File: src/rtl/par_int_rx_fifo.sv
// ============================================================================
// Module   : par_int_rx_fifo
// Brief    : Single-clock receive FIFO for an 8-bit parallel write interface,
//            registered one-cycle-latency read port, registered full/empty.
//            Optional sticky overflow/underflow flags: define PAR_FIFO_ERR_EN.
// Revision : 1.0 - initial release
// ============================================================================
`default_nettype none

module par_int_rx_fifo #(
    parameter int WIDTH = 8,
    parameter int DEPTH = 8,
    parameter int CW    = 4
) (
    input  logic             clk,
    input  logic             rst_n,
    input  logic             i_wr_en,
    input  logic [WIDTH-1:0] i_din,
    input  logic             i_rd_en,
    output logic [WIDTH-1:0] o_dout,
    output logic             o_dout_vld,
    output logic             o_full,
    output logic             o_empty,
    output logic [CW-1:0]    o_count
`ifdef PAR_FIFO_ERR_EN
    ,
    output logic             o_ovf,
    output logic             o_udf
`endif
);

    localparam int            PW          = (DEPTH > 1) ? $clog2(DEPTH) : 1;
    localparam logic [CW-1:0] c_DEPTH_CNT = CW'(DEPTH);

    logic [WIDTH-1:0] r_mem [DEPTH];
    logic [PW-1:0]    r_wr_ptr;
    logic [PW-1:0]    r_rd_ptr;
    logic [CW-1:0]    r_count;
    logic             r_full;
    logic             r_empty;
    logic [WIDTH-1:0] r_dout;
    logic             r_dout_vld;

    logic             w_wr_acc;
    logic             w_rd_acc;
    logic [CW-1:0]    w_count_nxt;

    // Acceptance uses the registered flags, so a full FIFO still takes a
    // read and an empty FIFO still takes a write on a simultaneous request.
    always_comb begin
        w_wr_acc    = i_wr_en & ~r_full;
        w_rd_acc    = i_rd_en & ~r_empty;
        w_count_nxt = r_count;
        if (w_wr_acc && !w_rd_acc) begin
            w_count_nxt = r_count + 1'b1;
        end else if (!w_wr_acc && w_rd_acc) begin
            w_count_nxt = r_count - 1'b1;
        end
    end

    always_ff @(posedge clk) begin
        if (w_wr_acc) begin
            r_mem[r_wr_ptr] <= i_din;
        end
    end

    // Pointers wrap naturally because DEPTH is a power of two.
    always_ff @(posedge clk or negedge rst_n) begin
        if (!rst_n) begin
            r_wr_ptr   <= '0;
            r_rd_ptr   <= '0;
            r_count    <= '0;
            r_full     <= 1'b0;
            r_empty    <= 1'b1;
            r_dout     <= '0;
            r_dout_vld <= 1'b0;
        end else begin
            if (w_wr_acc) begin
                r_wr_ptr <= r_wr_ptr + 1'b1;
            end
            if (w_rd_acc) begin
                r_rd_ptr <= r_rd_ptr + 1'b1;
                r_dout   <= r_mem[r_rd_ptr];
            end
            r_dout_vld <= w_rd_acc;
            r_count    <= w_count_nxt;
            r_full     <= (w_count_nxt == c_DEPTH_CNT);
            r_empty    <= (w_count_nxt == '0);
        end
    end

`ifdef PAR_FIFO_ERR_EN
    logic r_ovf;
    logic r_udf;

    always_ff @(posedge clk or negedge rst_n) begin
        if (!rst_n) begin
            r_ovf <= 1'b0;
            r_udf <= 1'b0;
        end else begin
            if (i_wr_en && r_full) begin
                r_ovf <= 1'b1;
            end
            if (i_rd_en && r_empty) begin
                r_udf <= 1'b1;
            end
        end
    end

    assign o_ovf = r_ovf;
    assign o_udf = r_udf;
`endif

    assign o_dout     = r_dout;
    assign o_dout_vld = r_dout_vld;
    assign o_full     = r_full;
    assign o_empty    = r_empty;
    assign o_count    = r_count;

endmodule

`default_nettype wire

File: config.mk
export PLATFORM = asap7
export DESIGN_NAME = par_int_rx_fifo
export DESIGN_NICKNAME = d
export VERILOG_FILES = /design/src/rtl/par_int_rx_fifo.sv
export SDC_FILE = /design/constraint.sdc
export NUM_CORES = 1
export LEC_CHECK = 0
export BUFFER_PORTS_ARGS = -buffer_cell BUFx2_ASAP7_75t_R
export CELL_PAD_IN_SITES_DETAIL_PLACEMENT = 0
export CELL_PAD_IN_SITES_GLOBAL_PLACEMENT = 2
export CORE_ASPECT_RATIO = 1.4
export CORE_MARGIN = 1
export CORE_UTILIZATION = 42
export CORNER = TC
export CTS_CLUSTER_SIZE = 12
export DETAILED_ROUTE_END_ITERATION = 10
export GPL_TIMING_DRIVEN = 0
export PLACE_DENSITY_LB_ADDON = 0.1
export RECOVER_POWER = 50
export SLEW_MARGIN = 10
export SYNTH_ARGS = -nofsm -noshare
export SYNTH_HDL_FRONTEND = slang
export SYNTH_SLANG_ARGS = --single-unit
File: constraint.sdc
# times in ps, capacitances in fF
create_clock -name clk -period 315 [get_ports clk]
set_input_delay 15.75 -clock clk [delete_from_list [all_inputs] [get_ports clk]]
set_output_delay 15.75 -clock clk [all_outputs]
set_load 1 [all_outputs]
# --- Word-level counts from Yosys, hierarchy flattened ---
# Memories as Yosys holds them, arrays and structs flattened. A register that Yosys moved wholly into a read port is not among the register bits.
# Index checks and enable logic that the tools add are counted.
totals:
  mem_bits_ro: 0
  inputBits: 12
  latch_bits: 0
  memories: 1
  elab_cells: 26
  ramBits: 64
  reg_bits: 13
  output_inout_bits: 15
memory_table:
  columns: ["memory", "depth", "width", "read_ports", "rd_clocked_by_memory_dff", "write_ports", "line", "source"]
  rows:
  - ["r_mem", 8, 8, 1, 1, 1, "35", "logic [WIDTH-1:0] r_mem [DEPTH];"]
classes:
  div_mod_pow: 0
  n_addsub: 4
  n_bitwise: 4
  n_reduce_logical: 6
  n_shift: 0
  eq_ne: 1
  mul: 0
  n_mux: 4
  magnitude_cmp: 0
ops:
  columns: ["cell", "count"]
  rows:
  - ["4-bit 2-to-1 mux", 2]
  - ["3-bit by 1-bit adder with 3-bit output, second input constant", 2]
  - ["4-bit by 1-bit adder with 4-bit output, second input constant", 1]
  - ["4-bit == test, second input constant", 1]
  - ["4-bit zero test", 1]
  - ["4-bit by 1-bit subtractor with 4-bit output, second input constant", 1]
  - ["1-bit zero test", 3]
  - ["1-bit bitwise AND", 2]
  - ["1-bit logical AND", 2]
  - ["1-bit 2-to-1 mux", 2]
  - ["1-bit inverter", 2]

# --- Depth between registers and ports, before layout ---
# Gate-level depths: netlist (run 1).
depth:
  ltp_word: 7
  depth_mapped: 7

# --- Worst setup path after synthesis (run 1) ---
# No wires, ideal clock.
synth_timing:
  path_type: "reg2reg"
  from: "register r_empty, in the netlist o_empty"
  to: "register r_dout[0], in the netlist o_dout[0], read port of r_mem"
  slack_ps: 85.0
  t_arrival_ps: 210.8
  path_buffers: 2
  stages_incl_launch_ff: 5
  t_required_ps: 295.8
  setup_ps: 19.2
  path_cell_list: "DFFASRHQNx1 -> NAND2x1 -> BUFx3 -> BUFx2 -> OA31x2"
synth_between:
  elab_chain_len: 2
synth_lines:
  columns: ["element", "line", "source"]
  rows:
  - ["start: declaration", "40", "logic r_empty;"]
  - ["start signal: assignment", "88", "r_empty <= (w_count_nxt == '0);"]
  - ["1-bit inverter", "52", "w_rd_acc = i_rd_en & ~r_empty;"]
  - ["1-bit bitwise AND", "52", null]
  - ["end: declaration", "41", "logic [WIDTH-1:0] r_dout;"]
# No other way between the ends.
# A chain may end at the register's enable or synchronous reset.

# --- Worst setup path after layout (run 1) ---
layout_timing:
  from: "register r_full, in the netlist o_full"
  to: "memory r_mem[5][5]"
layout_between:
  elab_chain_len: 4
layout_lines:
  columns: ["element", "line", "source"]
  rows:
  - ["start: declaration", "39", "logic r_full;"]
  - ["start signal: assignment", "87", "r_full <= (w_count_nxt == c_DEPTH_CNT);"]
  - ["1-bit inverter", "51", "w_wr_acc = i_wr_en & ~r_full;"]
  - ["1-bit bitwise AND", "51", null]
  - ["1-bit 2-to-1 mux", "62", "if (w_wr_acc) begin"]
  - ["1-bit 2-to-1 mux (implied by the code)", "63", "r_mem[r_wr_ptr] <= i_din;"]
  - ["end: declaration", "35", null]
# No other way between the ends.

==> results of run 1 <==
state kept, by name, indices dropped and copies added, names as in the netlist:
signal	count
r_mem	64
o_dout	8
o_count	4
r_rd_ptr	3
r_wr_ptr	3
o_dout_vld	1
o_empty	1
o_full	1
kinds of logic after synthesis:
family / count (synthesis)
simple gates: 167
other cells: 1
flops: 85
xor+xnor: 9
compound gates: 96
buf+inv: 51
layout by cell type, fill, tap and decap left out, types with 9 or more instances in the layout:
cell type and n:
AO33x2 16, NAND2x1 126, TIEHIx1 21, DFFHQNx1 64, DFFASRHQNx1 21, BUFx2 61, OA21x2 49, AO21x1 19
NOR2x1 18, BUFx4 9, INVx1 21
through the flow:
stage               std cells  power (mW)
global placement          556        1.51
floorplan                 429        1.39
global route              593        1.77
finish                    593        1.70
detailed placement        556        1.51
CTS                       589        1.73
worst min path at each step:
stage | start | to | slack (ps)
2_1_floorplan | rst_n | o_empty$_DFF_PN1_ | -11
3_3_place_gp | rst_n | o_dout_vld$_DFF_PN0_ | 33
3_5_place_dp | rst_n | o_dout[2]$_DFFE_PN0P_ | 33
4_1_cts | i_din[6] | r_mem[0][6]$_DFFE_PP_ | 0.2
5_1_grt | i_din[2] | r_mem[3][2]$_DFFE_PP_ | 0.08
6_report | i_din[2] | r_mem[0][2]$_DFFE_PP_ | 3
critical path: cells and delay by family, from the launching register on:
kind | cells | cell delay, ps
compound gates | 1 | 23
buf+inv | 4 | 131
flops | 1 | 58
simple gates | 2 | 53
report_power, final:
group	internal (mW)	switching (mW)	leakage (nW)	total, mW
combinational	0.415	0.355	30.0	0.771
clock	0.111	0.109	2.52	0.220
sequential	0.588	0.126	18.3	0.713
total	1.11	0.590	50.8	1.70
metal layers:
metal	vias up	part of all wire (%)	global-route usage, %
M7	-	0	0
M6	0	0	0
M5	0	1.6	2.00
M4	16	4.7	1.92
M3	122	51	16.0
M2	2130	43	17.1
M1	1496	-	-
cell type report:
type                       count  share of cell area, %
multi-input combinational    272                   41.0
sequential                    85                   39.5
timing repair buffer          46                   4.97
buffer                        29                   4.43
tap                          102                   4.41
clock buffer                  14                   2.70
inverter                      22                   1.45
tie                           21                   1.36
clock inverter                 2                  0.216
==> flow_metrics.tcl, run 1 <==
set metrics [dict create \
    numCtsBuffers 9 \
    top_level_ports 27 \
    wl_m2_um 504 \
    fin_ws_ps 35.3 \
    port_buffers 25 \
    syn_to_final_growth_pct 14.4 \
    synthXorXnorAreaFrac_pct 2.45 \
    die_h_um 16.0 \
    crit_path_frequent_cell "BUFx2" \
    timing.rr.end "r_mem[5][5]$_DFFE_PP_" \
    hp-class "in2reg" \
    synth_ff_type "DFFHQNx1" \
    r2r_slack_ps 35 \
    yosysSeqAreaShare_pct 45.2 \
    pre_cts_ws_ps 58.2 \
    critPathLaunchType "flop" \
    powerDensity_nw_per_um2 25300 \
    period_needed_ps 280 \
    grt_pass1_wl_um 1850 \
    multi_input_area_um2 27.7 \
    synth.area.top_cells "DFFHQNx1, NAND2x1, DFFASRHQNx1" \
    async_flop_share_pct 24.7 \
    post_dp_cell_area_um2 64.6 \
    rsz0062_at_grt "no" \
    reg2reg_from "o_full$_DFF_PN0_" \
    status "finished, final reports clean" \
    cp_slowest_cell "DFFASRHQNx1" \
    postRouteAntennaNets 0 \
    cp_cell_sequence "BUFx2, INVx1, OR4x1, BUFx2, BUFx2, NAND2x1, OA21x2" \
    cts_sinks 85 \
    cts_root_buf "BUFx4" \
    drive_above_1_share_pct 36.7 \
    tns_ps 0 \
    drcViolationCount 0 \
    slew_headroom_pct 69.4 \
    yosysUniqueCellTypes 29 \
    cp-startpoint "o_full$_DFF_PN0_" \
    skew_ps 5.83 \
    clock.fmax_ghz 3.58 \
    drt_iter0_drc 71 \
    cts_post_setup_buffers_inserted 0 \
    ys_seq_elements 85 \
    rows 51 \
    worst_pin_slew_ps 97.9 \
    yosys.area.top_type_share_pct 31.7 \
    nets 498 \
    rr_worst_depth 7 \
    ff_latch_area_um2 26.6 \
    synthAdderAreaFrac_pct 0 \
    holdWs_ps 2.85 \
    wl_um 1180 \
    cts_resized 0 \
    grt_overflow 0 \
    synth_common_cells "NAND2x1, DFFHQNx1, OA21x2" \
    ir_drop_mv 6.60 \
    synth.most_common_cell "NAND2x1" \
    drt-wirelength-per-cell_um 1.99 \
    hold_buffers 17 \
    gp_congestion 0.527 \
    slowest_delay_ps 58 \
    yosysWarnings 1 \
    synth_compound_area_share_pct 19.1 \
    first_pass_iters 3 \
    dr_total_vias 3764 \
    n_fill_cell 774 \
    netlist_area_um2 59.0 \
    synth-simple-area-share_pct 25.8 \
    finalCritPeriodShare_pct 88.8 \
    clockBufferDepth 2 \
    syn_avg_cell_area_um2 0.144 \
    core_area_um2 137 \
    syn_inst 409 \
    final_hold_viol_count 0 \
    dpl.hpwl_um 833 \
    grt_max_degree 22 \
    slew_violations 0 \
    h-tree-depth 3 \
    cts_tree "built" \
    clk_pin_slew_worst_paths_ps 28 \
    synth_comb_area_leader "simple AND/OR/NAND/NOR gates" \
    viasPerCell 6.35 \
    final_area_um2 67.5 \
    leakage_nw 50.8 \
    start_util_pct 43.1 \
    required_ps 368 \
    crit_fanout 10 \
    crit_path_end_kind "flop" \
    crit_end "r_mem[5][5]$_DFFE_PP_" \
    m3_length_um 602 \
    die_w_um 12.0 \
    route.m4.wl_um 55 \
    crit_type "reg2reg" \
    arrival_ps 333 \
    grt_pass1_vias 3552 \
    hold_depth 3 \
    grtUsageTotal_pct 7.63 \
    finalSetupViolations 0 \
    diodes 0 \
    final_util_pct 49.3 \
    clk_latency_ps 65 \
    yosys.area.top_type "DFFHQNx1" \
    fp.dieArea_um2 192 \
    maxCapViolCount 0 \
]
No activity file was read; power rests on OpenSTA's default activity.
==> run 2: changes to the inputs <==
--- a/config.mk
+++ b/config.mk
@@ -10,7 +10,7 @@
 export CELL_PAD_IN_SITES_GLOBAL_PLACEMENT = 2
 export CORE_ASPECT_RATIO = 1.4
 export CORE_MARGIN = 1
-export CORE_UTILIZATION = 42
+export CORE_UTILIZATION = 38
 export CORNER = TC
 export CTS_CLUSTER_SIZE = 12
 export DETAILED_ROUTE_END_ITERATION = 10
==> constraint.sdc (replaced) <==
# times in ps, capacitances in fF
create_clock -name clk -period 244 [get_ports clk]
set_input_delay 12.2 -clock clk [delete_from_list [all_inputs] [get_ports clk]]
set_output_delay 12.2 -clock clk [all_outputs]
set_load 1 [all_outputs]
==> run 2 against run 1 <==
Net effect:
- via count up 0.80%
- sequential share of layout area shrank 1.4 points
- register-to-register slack got worse by 30 ps
- core utilization decreased by 3.5 points
- clock power up 42%
- die area grew 9.0%
- total power rose by 34%
- maximum frequency rose by 17%
- cell area up 3.6%
- clock skew down 1.2 ps
- largest power group unchanged
==> flow_metrics.tcl, run 2 (same netlist as run 1, synthesis figures left out) <==
set metrics [dict create \
    slew_headroom_pct 68.2 \
    cts_tree "built" \
    holdWs_ps 2.03 \
    combPwrFrac_pct 45.8 \
    switching_share_pct 34.3 \
    rows 54 \
    finalSetupViolations 0 \
    critPathLaunchType "flop" \
    power.share.clock_pct 13.7 \
    clk_pin_slew_worst_paths_ps 26 \
    clock.fmax_ghz 4.19 \
    slew_violations 0 \
    core_area_um2 153 \
    maxCapViolCount 0 \
    largest_reg_flops 64 \
    dr_total_vias 3794 \
    numCtsBuffers 9 \
    final_hold_viol_count 0 \
    crit_type "reg2reg" \
    arrival_ps 286 \
    crit_path_end_kind "flop" \
    fin_ws_ps 5.22 \
    clk_latency_ps 65 \
    worst_pin_slew_ps 102 \
    dpl.hpwl_um 861 \
    grtUsageTotal_pct 7.35 \
    drcViolationCount 0 \
    cts_sinks 85 \
    seq_power_share_pct 40.5 \
    leakage_nw 54.9 \
    grt_pass1_wl_um 1870 \
    n_fill_cell 816 \
    postRouteAntennaNets 0 \
    crit_fanout 10 \
    start_util_pct 38.6 \
    post_dp_cell_area_um2 64.8 \
    die_w_um 12.5 \
    powerDensity_nw_per_um2 32600 \
    first_pass_iters 3 \
    diodes 0 \
    top_level_ports 27 \
    drt-wirelength-per-cell_um 1.96 \
    status "finished, final reports clean" \
    nets 515 \
    p_sw_mw 0.781 \
    viasPerCell 6.16 \
    gp_congestion 0.533 \
    drt_iter0_drc 59 \
    fp.dieArea_um2 210 \
    h-tree-depth 3 \
    regMostFlops "r_mem" \
    hp-class "in2async" \
    port_buffers 25 \
    grt_overflow 0 \
    wl_um 1210 \
    period_needed_ps 239 \
    pre_cts_ws_ps -14.6 \
    finalCritPeriodShare_pct 97.9 \
    skew_ps 4.67 \
    power.internal_mw 1.50 \
    grt_pass1_vias 3517 \
    grt_max_degree 22 \
    final_area_um2 69.9 \
    syn_to_final_growth_pct 18.6 \
    die_h_um 16.7 \
    layout_common_cells "NAND2x1, DFFHQNx1, BUFx2" \
    ir_drop_mv 8.73 \
    tns_ps 0 \
    drive_above_1_share_pct 39.0 \
    clockBufferDepth 2 \
    final_common_cell "NAND2x1" \
    required_ps 291 \
    cts_root_buf "BUFx4" \
    rsz0062_at_grt "no" \
]
## run 2: changes by cell type in the layout (fill, tap and decap cells not counted)
cell	change
INVx3	+1
BUFx4f	-1
BUFx2	-6
BUFx24	+1
BUFx10	-1
BUFx6f	+5
AND5x1	-1
INVx5	+1
AND5x2	+1
BUFx3	+18
INVx2	-1
## run 2: worst paths after layout
check	from	end	slack [ps]	depth (start not counted)
max in group asynchronous	rst_n	o_empty$_DFF_PN1_	185	4
setup / recovery	r_rd_ptr[0]$_DFFE_PN0P_	o_dout[5]$_DFFE_PN0P_	5	5
min in group clk	i_rd_en	o_full$_DFF_PN0_	3	4
hold / removal	rst_n	o_dout_vld$_DFF_PN0_	2	4
setup reg to reg	r_rd_ptr[0]$_DFFE_PN0P_	o_dout[5]$_DFFE_PN0P_	5	5
hold reg to reg	r_mem[6][0]$_DFFE_PP_	r_mem[6][0]$_DFFE_PP_	66	2
## run 2: power groups by stage
stage / clock network, mW / logic [mW] / registers [mW]
after floorplan: 0 / 0.866 / 0.924
after global placement: 0 / 1.01 / 0.941
after detailed placement: 0 / 1.01 / 0.941
after CTS: 0.318 / 1.03 / 0.923
after global routing: 0.330 / 1.10 / 0.936
final: 0.312 / 1.04 / 0.922
## run 2: stage by stage
step                util (%)  std cells  power [mW]
finish                  45.8        616        2.28
global route            45.8        616        2.36
CTS                     45.1        602        2.27
detailed placement      42.4        562        1.95
global placement        42.4        562        1.95
floorplan                  -        429        1.79
## run 2: worst max-delay path: stages, from the launching register on
cell,delay [ps]
DFFASRHQNx1,59
BUFx3,31
BUFx2,44
NAND2x1,19
AO33x2,35
OA31x2,28
## run 2: final cells by class
type                            instances  area, um2  area share (%)
Inverter                               22      0.991            1.42
Timing Repair Buffer                   69       5.35            7.65
Sequential cell                        85       26.6            38.1
Clock inverter                          3      0.248           0.355
Tie cell                               21      0.919            1.31
Tap cell                              108       3.15            4.50
Buffer                                 23       2.81            4.03
Clock buffer                           13       1.98            2.84
Multi-Input combinational cell        272       27.8            39.8
## run 2: timing repair
item | 4_1_cts | 5_1_grt
setup buffers | 2 | 18
hold endpoints to repair | 89 | 0
gates resized for setup | 3 | 2
cloned | 0 | 0
pin swaps | 0 | 2
hold buffers | 24 | 0
endpoints found under the setup margin | 16 | 20
## run 2: routing by layer
layer	part of all wire, %	vias to the layer above	track usage [%]	routed length (um)
M7	0	-	0	0
M6	0	0	0	0
M5	1.3	0	1.60	16
M4	4.8	15	1.79	58
M3	53	123	16.0	645
M2	40	2126	16.1	488
M1	-	1530	-	-
